`src/rtl/debug7sd_pkg.sv`:
```
// Shared types and widths for the seven-segment debug display scheduler.
package debug7sd_pkg;

  localparam int SEG_VALUE_W = 32;
  localparam int SEG_MODE_W  = 4;

  typedef enum logic [1:0] {
    IDLE,
    SHOW,
    ADVANCE,
    MANUAL
  } sched_state_t;

endpackage

```
`src/rtl/debug7sd_rr_pick.sv`:
```
// Combinational round-robin finder: first eligible index after start_i, wrapping,
// with start_i itself considered last so a lone eligible channel is reselected.
module debug7sd_rr_pick #(
  parameter int N_CH = 4,
  parameter int CH_W = $clog2(N_CH)
) (
  input  logic [N_CH-1:0] eligible_i,
  input  logic [CH_W-1:0] start_i,
  output logic [CH_W-1:0] next_o,
  output logic            found_o
);

  int unsigned            idx;
  logic        [CH_W-1:0] idx_w;

  // Scan farthest-first so the nearest eligible candidate wins the final assignment.
  always_comb begin
    next_o  = start_i;
    found_o = 1'b0;
    idx     = 0;
    idx_w   = '0;
    for (int k = N_CH; k >= 1; k--) begin
      idx   = (int'(start_i) + k) % N_CH;
      idx_w = CH_W'(idx);
      if (eligible_i[idx_w]) begin
        next_o  = idx_w;
        found_o = 1'b1;
      end
    end
  end

endmodule

```
`src/rtl/debug7sd_scheduler.sv`:
```
// Round-robin time-sharing of the 4-digit debug display among N_CH posting sources.
// Optional staleness timeout enabled by defining DEBUG7SD_SCHED_STALE_EN.
module debug7sd_scheduler
  import debug7sd_pkg::*;
#(
  parameter  int N_CH         = 4,
  parameter  int DWELL_CYCLES = 100_000_000,
  parameter  int STALE_CYCLES = 500_000_000,
  localparam int CH_W         = $clog2(N_CH)
) (
  input  logic                        clk,
  input  logic                        reset,
  input  logic [N_CH-1:0]             post_valid_i,
  input  logic [N_CH*SEG_VALUE_W-1:0] post_value_i,
  input  logic [N_CH*SEG_MODE_W-1:0]  post_mode_i,
  input  logic                        hold_i,
  input  logic                        manual_en_i,
  input  logic [CH_W-1:0]             manual_sel_i,
  output logic [SEG_VALUE_W-1:0]      disp_value_o,
  output logic [SEG_MODE_W-1:0]       disp_mode_o,
  output logic [CH_W-1:0]             cur_ch_o,
  output logic                        cur_valid_o,
  output logic [N_CH-1:0]             loaded_o,
  output logic [N_CH-1:0]             stale_o
);

  localparam int CNT_W = $clog2(DWELL_CYCLES);

  logic [SEG_VALUE_W-1:0] value_q [N_CH];
  logic [SEG_MODE_W-1:0]  mode_q  [N_CH];
  logic [N_CH-1:0]        loaded_q;
  logic [N_CH-1:0]        eligible;

  sched_state_t           state_q;
  logic [CH_W-1:0]        ptr_q;
  logic [CNT_W-1:0]       cnt_q;
  logic [SEG_VALUE_W-1:0] disp_value_q;
  logic [SEG_MODE_W-1:0]  disp_mode_q;
  logic [CH_W-1:0]        cur_ch_q;
  logic                   cur_valid_q;

  logic [CH_W-1:0]        pick_next;
  logic                   pick_found;

  // Shadow registers: latest post per channel, posts during reset are dropped.
  always_ff @(posedge clk) begin
    if (reset) begin
      for (int i = 0; i < N_CH; i++) begin
        value_q[i] <= '0;
        mode_q[i]  <= '0;
      end
      loaded_q <= '0;
    end else begin
      for (int i = 0; i < N_CH; i++) begin
        if (post_valid_i[i]) begin
          value_q[i]  <= post_value_i[SEG_VALUE_W*i +: SEG_VALUE_W];
          mode_q[i]   <= post_mode_i[SEG_MODE_W*i +: SEG_MODE_W];
          loaded_q[i] <= 1'b1;
        end
      end
    end
  end

`ifdef DEBUG7SD_SCHED_STALE_EN
  localparam int AGE_W = $clog2(STALE_CYCLES);

  logic [AGE_W-1:0] age_q [N_CH];
  logic [N_CH-1:0]  stale_q;

  // Age only counts once a channel holds data; it stops when stale is flagged.
  always_ff @(posedge clk) begin
    if (reset) begin
      for (int i = 0; i < N_CH; i++) age_q[i] <= '0;
      stale_q <= '0;
    end else begin
      for (int i = 0; i < N_CH; i++) begin
        if (post_valid_i[i]) begin
          age_q[i]   <= '0;
          stale_q[i] <= 1'b0;
        end else if (loaded_q[i] && !stale_q[i]) begin
          if (age_q[i] == AGE_W'(STALE_CYCLES - 1)) stale_q[i] <= 1'b1;
          else                                      age_q[i]   <= age_q[i] + 1'b1;
        end
      end
    end
  end

  assign eligible = loaded_q & ~stale_q;
  assign stale_o  = stale_q;
`else
  assign eligible = loaded_q;
  assign stale_o  = '0;
`endif

  debug7sd_rr_pick #(
    .N_CH (N_CH),
    .CH_W (CH_W)
  ) u_pick (
    .eligible_i (eligible),
    .start_i    (ptr_q),
    .next_o     (pick_next),
    .found_o    (pick_found)
  );

  // Scheduler FSM; outputs register from the shadow of the selected channel.
  always_ff @(posedge clk) begin
    if (reset) begin
      state_q      <= IDLE;
      ptr_q        <= '0;
      cnt_q        <= '0;
      disp_value_q <= '0;
      disp_mode_q  <= '0;
      cur_ch_q     <= '0;
      cur_valid_q  <= 1'b0;
    end else if (manual_en_i) begin
      state_q      <= MANUAL;
      cur_ch_q     <= manual_sel_i;
      cur_valid_q  <= loaded_q[manual_sel_i];
      disp_value_q <= loaded_q[manual_sel_i] ? value_q[manual_sel_i] : '0;
      disp_mode_q  <= loaded_q[manual_sel_i] ? mode_q[manual_sel_i]  : '0;
    end else begin
      case (state_q)
        IDLE: begin
          disp_value_q <= '0;
          disp_mode_q  <= '0;
          cur_ch_q     <= '0;
          cur_valid_q  <= 1'b0;
          if (|eligible) begin
            // Search starts just past the last index so channel 0 is tried first.
            ptr_q   <= CH_W'(N_CH - 1);
            state_q <= ADVANCE;
          end
        end
        SHOW: begin
          disp_value_q <= value_q[ptr_q];
          disp_mode_q  <= mode_q[ptr_q];
          cur_ch_q     <= ptr_q;
          cur_valid_q  <= loaded_q[ptr_q];
          if (!hold_i) begin
            if (cnt_q == CNT_W'(DWELL_CYCLES - 1)) state_q <= ADVANCE;
            else                                   cnt_q   <= cnt_q + 1'b1;
          end
        end
        ADVANCE: begin
          if (pick_found) begin
            ptr_q   <= pick_next;
            cnt_q   <= '0;
            state_q <= SHOW;
          end else begin
            disp_value_q <= '0;
            disp_mode_q  <= '0;
            cur_ch_q     <= '0;
            cur_valid_q  <= 1'b0;
            state_q      <= IDLE;
          end
        end
        MANUAL: begin
          ptr_q   <= manual_sel_i;
          cnt_q   <= '0;
          state_q <= eligible[manual_sel_i] ? SHOW : ADVANCE;
        end
        default: state_q <= IDLE;
      endcase
    end
  end

  assign disp_value_o = disp_value_q;
  assign disp_mode_o  = disp_mode_q;
  assign cur_ch_o     = cur_ch_q;
  assign cur_valid_o  = cur_valid_q;
  assign loaded_o     = loaded_q;

endmodule

```
`config.mk`:
```
export PLATFORM = ihp-sg13g2
export DESIGN_NAME = debug7sd_scheduler
export DESIGN_NICKNAME = d
export VERILOG_FILES = /design/src/rtl/debug7sd_pkg.sv /design/src/rtl/debug7sd_rr_pick.sv /design/src/rtl/debug7sd_scheduler.sv
export SDC_FILE = /design/constraint.sdc
export NUM_CORES = 1
export LEC_CHECK = 0
export ABC_AREA = 1
export BUFFER_PORTS_ARGS = -buffer_cell sg13g2_buf_4
export CORE_ASPECT_RATIO = 0.7
export CORE_MARGIN = 20
export CORE_UTILIZATION = 30
export CTS_CLUSTER_DIAMETER = 30
export DETAILED_ROUTE_END_ITERATION = 16
export PLACE_DENSITY = 0.56
export SYNTH_ARGS = -nofsm -noshare
export SYNTH_HDL_FRONTEND = slang
export SYNTH_SLANG_ARGS = --single-unit
```
`constraint.sdc`:
```
create_clock -name clk -period 1.9 [get_ports clk]
set_clock_uncertainty 0.15 [all_clocks]
set_input_delay 0.095 -clock clk [delete_from_list [all_inputs] [get_ports clk]]
set_output_delay 0.095 -clock clk [all_outputs]
set_load 0.005 [all_outputs]
```
## After elaboration in Yosys (flattened, before gate mapping)

Memories as Yosys holds them, arrays and structs flattened. A register that Yosys moved wholly into a read port is not among the register bits.
Index checks and enable logic that the tools add are counted.

| operators by class | value |
|---|---|
| add/subtract/negate cells | 5 |
| magnitude comparators | 6 |
| equality and inequality tests | 13 |
| multiplexer cells | 74 |
| bitwise gates (word level) | 9 |
| reductions and logical operators | 9 |

Operator list:

| operator | count |
|---|---|
| 32-bit 2-to-1 mux | 7 |
| 32-bit one-hot mux with 3 select lines | 1 |
| 27-bit 2-to-1 mux | 3 |
| 27-bit one-hot mux with 3 select lines | 1 |
| 2-bit 2-to-1 mux | 17 |
| 4-bit 2-to-1 mux | 7 |
| 27-bit by 1-bit adder with 27-bit output (second input constant) | 1 |
| 27-bit == test (second input constant) | 1 |
| 1-bit 2-to-1 mux | 27 |
| 2-bit by 3-bit less-than comparator with 1-bit output (second input constant) | 6 |
| 1-bit binary-select mux with 2-bit select | 6 |
| 3-bit != test (second input constant) | 4 |
| 2-bit one-hot mux with 3 select lines | 2 |
| 4-bit one-hot mux with 3 select lines | 1 |
| 5-bit AND reduction | 2 |
| 2-bit != test (second input constant) | 4 |
| 1-bit bitwise OR | 8 |
| 2-bit one-hot mux with 4 select lines | 1 |
| 3-bit nonzero test | 2 |
| 5-bit by 1-bit != test with 1-bit output (second input constant) | 1 |
| 2-bit by 1-bit adder with 2-bit output (second input constant) | 2 |
| 2-bit adder (second input constant) | 2 |
| 2-bit == test (second input constant) | 2 |
| 4-bit nonzero test | 1 |
| 7 further kinds | 7 |

| storage, ports and cells | value |
|---|---|
| register bits after elaboration | 74 |
| RAM bits | 144 |
| input port bits | 154 |
| output and inout port bits | 47 |
| memories | 2 |

Memories:

| memory | words | width | rd ports | clocked after Yosys merged registers in | wr ports | RTL line | text |
|---|---|---|---|---|---|---|---|
| value_q | 4 | 32 | 2 | 1 | 4 | debug7sd_scheduler.sv:29 | `logic [SEG_VALUE_W-1:0] value_q [N_CH];` |
| mode_q | 4 | 4 | 2 | 1 | 4 | debug7sd_scheduler.sv:30 | `logic [SEG_MODE_W-1:0] mode_q [N_CH];` |

## Longest topological paths before layout

Gate-level depths: netlist of the first run.

| depth | value |
|---|---|
| word-level depth | 11 |
| depth in mapped cells | 16 |

## By module

A second synthesis of the first run with hierarchy kept.

| second synthesis, totals | value |
|---|---|
| cells, all modules | 1,559 |
| area total of the unflattened synthesis | 21,531.7 um2 |

Modules (own cells, without submodules):

| module | times used | cells each | area each (um2) | sequential area each (um2) |
|---|---|---|---|---|
| debug7sd_scheduler | 1 | 1,521 | 21,168.9 | 10,777.5 |
| debug7sd_rr_pick | 1 | 38 | 362.8 | 0.0 |

## Least setup slack after synthesis of the first run

OpenSTA, ideal clock, no wires.

| timing | value |
|---|---|
| kind | register -> register |
| start point | register ptr_q[0] |
| end point | register cnt_q[23] |
| arrival time | 1,175 ps |
| data required time | 1,624 ps |
| path slack | 449 ps |
| cell stages (with the launch flop) | 15 |
| cells stage by stage | dfrbpq_1 buf_8 inv_4 nand2_1 nand2_1 nor2_1 nor2b_2 nand3_1 nand2_2 a21oi_2 buf_8 buf_16 nand2_2 nand3_1 a21oi_1 |

| between the ends | value |
|---|---|
| longest elaborated chain between the ends | 9 |
| elaborated cells between the ends (all ways) | 18 |
| those cells by class | add/sub: 4; eq/ne: 1; mux: 12; reduce/logical: 1 |

Ends and longest elaborated chain:

| what | RTL line | text |
|---|---|---|
| start, declared | debug7sd_scheduler.sv:35 | `logic [CH_W-1:0] ptr_q;` |
| start signal, assigned | debug7sd_scheduler.sv:130 | `ptr_q <= CH_W'(N_CH - 1);` |
| start signal, assigned | debug7sd_scheduler.sv:146 | `ptr_q <= pick_next;` |
| start signal, assigned | debug7sd_scheduler.sv:158 | `ptr_q <= manual_sel_i;` |
| 2-bit by 1-bit adder with 2-bit output | debug7sd_rr_pick.sv:23 | `idx = (int'(start_i) + k) % N_CH;` |
| 1-bit binary-select mux with 2-bit select | debug7sd_rr_pick.sv:25 | `if (eligible_i[idx_w]) begin` |
| 1-bit 2-to-1 mux (implied by the code) | debug7sd_rr_pick.sv:25 |  |
| 1-bit 2-to-1 mux (3 in a row) | debug7sd_rr_pick.sv:25 |  |
| 1-bit 2-to-1 mux * | debug7sd_rr_pick.sv:25 |  |
| 2-bit != test (no source line) * | n/a |  |
| 5-bit AND reduction (no source line) * | n/a |  |
| end signal, assigned | debug7sd_scheduler.sv:141 | `else cnt_q <= cnt_q + 1'b1;` |
| end, declared | debug7sd_scheduler.sv:36 | `logic [CNT_W-1:0] cnt_q;` |

Mark *: on every way between the ends. The rest lies on a longest branch, timed or not. The select of a mux whose other input is x is not followed.
A chain may end at the register's enable or synchronous reset.

## Final worst setup path of the first run

| timing | value |
|---|---|
| start point | register ptr_q[0] |
| end point | register cnt_q[24] |

Same word-level chain as after synthesis.

==> results.toml, run 1 <==
[synth]
avgSynthCellArea_um2 = 13.8
synth_mux_area_frac = 0
ys_warn_count = 1
syn_area_um2 = 21700
synthDistinctLibCells = 33
synth-seq-cells = 220
yosysTopAreaCell = "dfrbpq_1"
netlist_instances = 1571
synth_comb_area_leader = "compound AO/OA/AOI/OAI gates"
synth_xor_area_frac = 0.000669
seq_area_frac_synth = 0.497
synthTopCellsByCount = "o21ai_1, nand2_1, dfrbpq_1"
synth.most_common_cell = "o21ai_1"
synth_flop_cell = "dfrbpq_1"
synth_simple_gate_area_frac = 0.183
synth-compound-area-share = 0.218
synth_area_leaders = "dfrbpq_1, o21ai_1, a21oi_1"
synth_top_area_share = 0.497

[setup_path]
cp.required_ns = 1.95
crit_type = "reg -> reg"
rr_worst_depth = 14
worst_setup_path_end_kind = "flip-flop"
arrival_ns = 1.82
r2r_slack_ns = 0.12
startpoint_type = "flip-flop"
reg2reg_from = "ptr_q[0]$_SDFFE_PP0P_"
worstReg2RegEnd = "cnt_q[24]$_SDFFE_PP0P_"
cp_max_fo = 8

[floorplanning]
initial_core_util = 0.308
fp.dieH_um = 265
io_pins = 201
die_w_um = 361
well_tap_count = 0
core_area_um2 = 70400
row_count = 58
die-area_um2 = 95800

[clock_tree]
h-tree-depth = 4
cts.path.max_buffers = 3
clock_sinks = 220
cts_tree = "built"
clockRootBuffer = "buf_16"
numCtsBuffers = 85
clk_pin_slew_ns = 0.02
insertion_delay_ns = 0.32

[sta]
max_freq_mhz = 563
fin_ws_ns = 0.123
slew_headroom = 0.849
period_needed_ns = 1.78
timing.final.max_slew_violations = 0
setup_viol = 0
tightest_slew_ns = 0.379
finalSetupTns_ns = 0
drv_fanout = 1
min_period_over_period = 0.935
finalHoldViolations = 0

[detailed_routing]
dr.pass1.iters = 4
wl_metal2_um = 32100
drt-total-wl_um = 60800
wl_per_cell_um = 25.9
via_per_inst = 5.27
wl_metal3_um = 27000
drt-initial-drc-count = 490
ant_nets = 0
route.metal4.wl_um = 1700
post-route-drc-count = 0
vias = 12400

[pwr]
p_per_area_nw_per_um2 = 553
swShare = 0.188
ir_drop_mv = 11.3
p_comb_frac = 0.084
power.leakage_nw = 2560
seqPwrFrac = 0.355
finalPower_mw = 18.9
internal-power_mw = 15.3
clkPwrFrac = 0.561
switchingPower_mw = 3.54

[layout]
antenna_cells = 0
layout-drive-gt1-share = 0.160
area_growth_pct = 57.3
fin_util = 0.485
nets = 2447

[placement]
gp_congestion = 0.523
numPortBuffers = 196
dp_slack_ns = 0.0995
hpwl_um = 46800

[min_path]
hold_class = "in -> reg"
holdPathStages = 3
whs_endpoint = "value_q[3][3]$_SDFFCE_PN0P_"
hp-start = "post_valid_i[3]"

[global_routing]
grt_util_all_layers = 0.0830
antenna_found_initial = 0
grt_pass1_vias = 13100
grt-ovfl-total = 0
grt_pass1_wl_um = 92000
grt_max_degree = 17

[flow_run]
drv_cap = 0

[status]
violations = "fanout limit"
status = "finished, violations left"
==> per-layer routing <==
layer / GRT usage / share of wire
Metal5: 0 / 0
Metal4: 0.00238 / 0.028
Metal3: 0.135 / 0.44
Metal2: 0.202 / 0.53
==> cells by family after synthesis <==
| kind of cell | Yosys count |
|---|---|
| buffers and inverters | 335 |
| other | 2 |
| AND/OR/NAND/NOR | 493 |
| XOR/XNOR | 1 |
| flip-flops | 220 |
| AO/OA/AOI/OAI | 520 |
==> layout by cell type (no fill, tap or decap), drive strengths merged <==
cell type      n
tiehi        220
nand3         50
a221oi         1
xnor2          1
nand4          6
dlygate4sd3  160
and3           2
nand2        238
nand3b         1
a21oi        208
inv          252
dfrbpq       220
nor3          23
o21ai        305
a21o           1
nor2          87
a22oi          5
buf          478
or3            1
nor2b         10
nand2b        75
tielo          4
==> sequential cells by signal, summed over array words and instances (netlist names), named ones only <==
name / count
cnt_q: 27
cur_ch_o: 2
disp_mode_o: 4
disp_value_o: 32
value_q: 128
loaded_o: 4
mode_q: 16
cur_valid_o: 1
ptr_q: 2
state_q: 2
==> how the worst max path moves through the flow <==
stage | startpoint | endpoint
floorplan | ptr_q[0]$_SDFFE_PP0P_ | cnt_q[23]$_SDFFE_PP0P_
global placement | cnt_q[0]$_SDFFE_PP0P_ | cnt_q[24]$_SDFFE_PP0P_
CTS | ptr_q[0]$_SDFFE_PP0P_ | cnt_q[12]$_SDFFE_PP0P_
global route | cnt_q[0]$_SDFFE_PP0P_ | cnt_q[24]$_SDFFE_PP0P_
detailed placement | cnt_q[0]$_SDFFE_PP0P_ | cnt_q[24]$_SDFFE_PP0P_
finish | ptr_q[0]$_SDFFE_PP0P_ | cnt_q[24]$_SDFFE_PP0P_
==> power groups by stage <==
stage / Sequential, mW / Combinational [mW] / Clock [mW]
2_1_floorplan: 6.68 / 0.795 / 0
3_3_place_gp: 6.73 / 1.33 / 0
3_5_place_dp: 6.73 / 1.35 / 0
4_1_cts: 6.70 / 1.57 / 10.7
5_1_grt: 6.72 / 1.75 / 10.9
6_report: 6.69 / 1.58 / 10.6
==> cell type report <==
cell class,instances,area (µm²)
clock buffer,111,4750
clock inverter,31,216
fill,4123,36300
inverter,221,1230
multi-input combinational,1014,8730
sequential,220,10800
tie,224,1630
timing repair buffer,527,6800
==> critical path, stage by stage (launching register included) <==
cell and delay, ns:
dfrbpq_1 0.25, inv_4 0.06, nand2_1 0.05, nand2_1 0.08
nor2_1 0.08, nor2b_2 0.14, nand3_1 0.18, nand2_2 0.12
a21oi_2 0.11, buf_8 0.11, inv_8 0.03, buf_2 0.13
nor3_1 0.06, a21oi_1 0.08, nor2b_1 0.04
==> per-stage QoR <==
stage	hold WS [ns]	cell area [µm²]	cells
6_report	0.0177	34100	2348
4_1_cts	0.00590	34100	2345
3_5_place_dp	0.122	26500	2043
5_1_grt	0.0181	34100	2348
3_3_place_gp	0.121	26500	2043
2_1_floorplan	0.0553	23300	1793
==> what timing repair did <==
item | 4_1_cts | 5_1_grt
resized for setup | 0 | 2
hold buffers | 160 | 0
setup endpoints to repair | 0 | 27
setup buffers | 0 | 3
endpoints found under the hold margin | 156 | 0
Note: power is estimated with default switching activity, not from simulation.
==> run 2, diff against run 1 <==
Settings changed: CORE_UTILIZATION 30 to 50, PLACE_DENSITY 0.56 to 0.81.
==> results.toml, run 2 (synthesis results as in run 1) <==
[status]
status = "finished, final reports clean"

[floorplanning]
well_tap_count = 0
fp.dieH_um = 214
initial_core_util = 0.513
die_w_um = 289
die-area_um2 = 61900
core_area_um2 = 42300
row_count = 45
io_pins = 201

[layout]
antenna_cells = 0
final_common_cell = "o21ai_1"
area_growth_pct = 49.6
layout-drive-gt1-share = 0.146
fin_util = 0.768
layout_common_cells = "o21ai_1, nand2_1, inv_1"
regMostFlops = "value_q"
nets = 2416
largest_reg_flops = 128
design_area_um2 = 32500

[sta]
tightest_slew_ns = 0.492
timing.final.max_slew_violations = 0
finalSetupTns_ns = 0
finalHoldViolations = 0
rsz0062_at_grt = "false"
min_period_over_period = 0.956
period_needed_ns = 1.82
max_freq_mhz = 551
slew_headroom = 0.804
drv_fanout = 0
setup_viol = 0

[setup_path]
worst_setup_path_end_kind = "flip-flop"
r2r_slack_ns = 0.09
slowest_stage = "dlygate4sd3_1"
cp_max_fo = 8
crit_family = "buffers and inverters"
arrival_ns = 1.87
startpoint_type = "primary input"
path_cells = "dlygate4sd3_1 -> buf_4 -> nor2_1 -> buf_2 -> buf_1 -> nand2_1 -> o21ai_1 -> dlygate4sd3_1"
cpPeakStageDelay_ns = 0.40
cp.required_ns = 1.96
crit_type = "in -> reg"
critPathMostFrequentCell = "dlygate4sd3_1"
rr_worst_depth = 13
worstReg2RegEnd = "cnt_q[10]$_SDFFE_PP0P_"
reg2reg_from = "ptr_q[0]$_SDFFE_PP0P_"
cp.buffers_inverters = 5

[pwr]
power.leakage_nw = 919
internal-power_mw = 12.5
seqPwrFrac = 0.432
clkPwrFrac = 0.465
p_comb_frac = 0.103
switchingPower_mw = 2.98
swShare = 0.193
ir_drop_mv = 11.0
p_per_area_nw_per_um2 = 477

[placement]
gp_congestion = 0.569
numPortBuffers = 196
place_area_um2 = 26400
hpwl_um = 42400

[clock_tree]
clockRootBuffer = "buf_8"
cts.path.max_buffers = 3
cts_tree = "built"
insertion_delay_ns = 0.34
numCtsBuffers = 58
h-tree-depth = 3
clock_sinks = 220
clk_pin_slew_ns = 0.02

[global_routing]
antenna_found_initial = 0
grt-ovfl-total = 0
grt_pass1_vias = 12800
grt_pass1_wl_um = 90900
grt_util_all_layers = 0.125
grt_max_degree = 9

[detailed_routing]
via_per_inst = 5.66
drt-total-wl_um = 59700
drt-initial-drc-count = 823
post-route-drc-count = 0
dr.pass1.iters = 5
ant_nets = 0
vias = 13000
wl_per_cell_um = 25.9

[min_path]
hp-start = "post_valid_i[1]"
hold_class = "in -> reg"
holdPathStages = 3
whs_endpoint = "value_q[1][31]$_SDFFCE_PN0P_"

[flow_run]
drv_cap = 0
==> run 2: cell count changes in the layout (fill, tap and decap cells not counted) <==
cell,change
buf_16,-40
dfrbpq_1,-1
buf_8,+8
dlygate4sd3_1,+7
buf_1,-7
inv_4,-3
buf_2,-5
inv_1,-4
dfrbpq_2,+1
==> run 2: power by group through the flow <==
stage / clock, mW / combinational (mW) / sequential [mW]
2_1_floorplan: 0 / 0.795 / 6.68
3_3_place_gp: 0 / 1.26 / 6.72
3_5_place_dp: 0 / 1.30 / 6.73
4_1_cts: 7.21 / 1.54 / 6.68
5_1_grt: 7.44 / 1.75 / 6.70
6_report: 7.20 / 1.60 / 6.69
==> run 2: layout make-up <==
cell class,instances,area (µm²)
timing repair buffer,523,6840
tie,224,1630
multi-input combinational,1014,8730
sequential,220,10800
fill,1708,9820
clock inverter,24,165
clock buffer,78,3100
inverter,221,1220
==> run 2: worst reg2reg max path: stages, from the launching register on <==
cell and delay [ns]:
dfrbpq_2 0.22, inv_4 0.04, nand2_2 0.03, nand2_2 0.06
o21ai_1 0.24, nand3_1 0.21, nand2_2 0.14, a21oi_2 0.11
buf_8 0.10, inv_8 0.03, buf_1 0.12, nor2_1 0.07
nor2_1 0.10, nor3_1 0.06
==> run 2: worst max-delay path by stage <==
| stage | from | end | cells past startpoint |
|---|---|---|---|
| floorplan | ptr_q[0]$_SDFFE_PP0P_ | cnt_q[23]$_SDFFE_PP0P_ | 14 |
| global placement | ptr_q[0]$_SDFFE_PP0P_ | cnt_q[26]$_SDFFE_PP0P_ | 11 |
| detailed placement | ptr_q[0]$_SDFFE_PP0P_ | cnt_q[5]$_SDFFE_PP0P_ | 11 |
| CTS | ptr_q[0]$_SDFFE_PP0P_ | cnt_q[5]$_SDFFE_PP0P_ | 11 |
| global route | ptr_q[0]$_SDFFE_PP0P_ | cnt_q[10]$_SDFFE_PP0P_ | 14 |
| finish | reset | value_q[0][0]$_SDFFCE_PN0P_ | 8 |
==> run 2: routing by layer <==
layer   track usage  wire length (µm)
Metal5      0.00127               208
Metal4       0.0107              4200
Metal3        0.182             24500
Metal2        0.325             30800
==> run 2: metrics by stage <==
stage / std cells / total power, mW / worst slack (ns) / hold slack (ns)
2_1_floorplan: 1793 / 7.47 / 0.449 / 0.0553
3_3_place_gp: 2023 / 7.98 / 0.173 / 0.118
3_5_place_dp: 2023 / 8.03 / 0.0705 / 0.120
4_1_cts: 2292 / 15.4 / 0.0196 / 0.0218
5_1_grt: 2304 / 15.9 / 0.000144 / 0.0554
6_report: 2304 / 15.5 / 0.0838 / 0.0658
==> run 2: repair_timing <==
item / 4_1_cts / 5_1_grt
hold endpoints to repair: 156 / 0
endpoints found under the setup margin: 0 / 35
hold buffers: 167 / 0
gates resized for setup: 0 / 3
setup buffers: 0 / 12
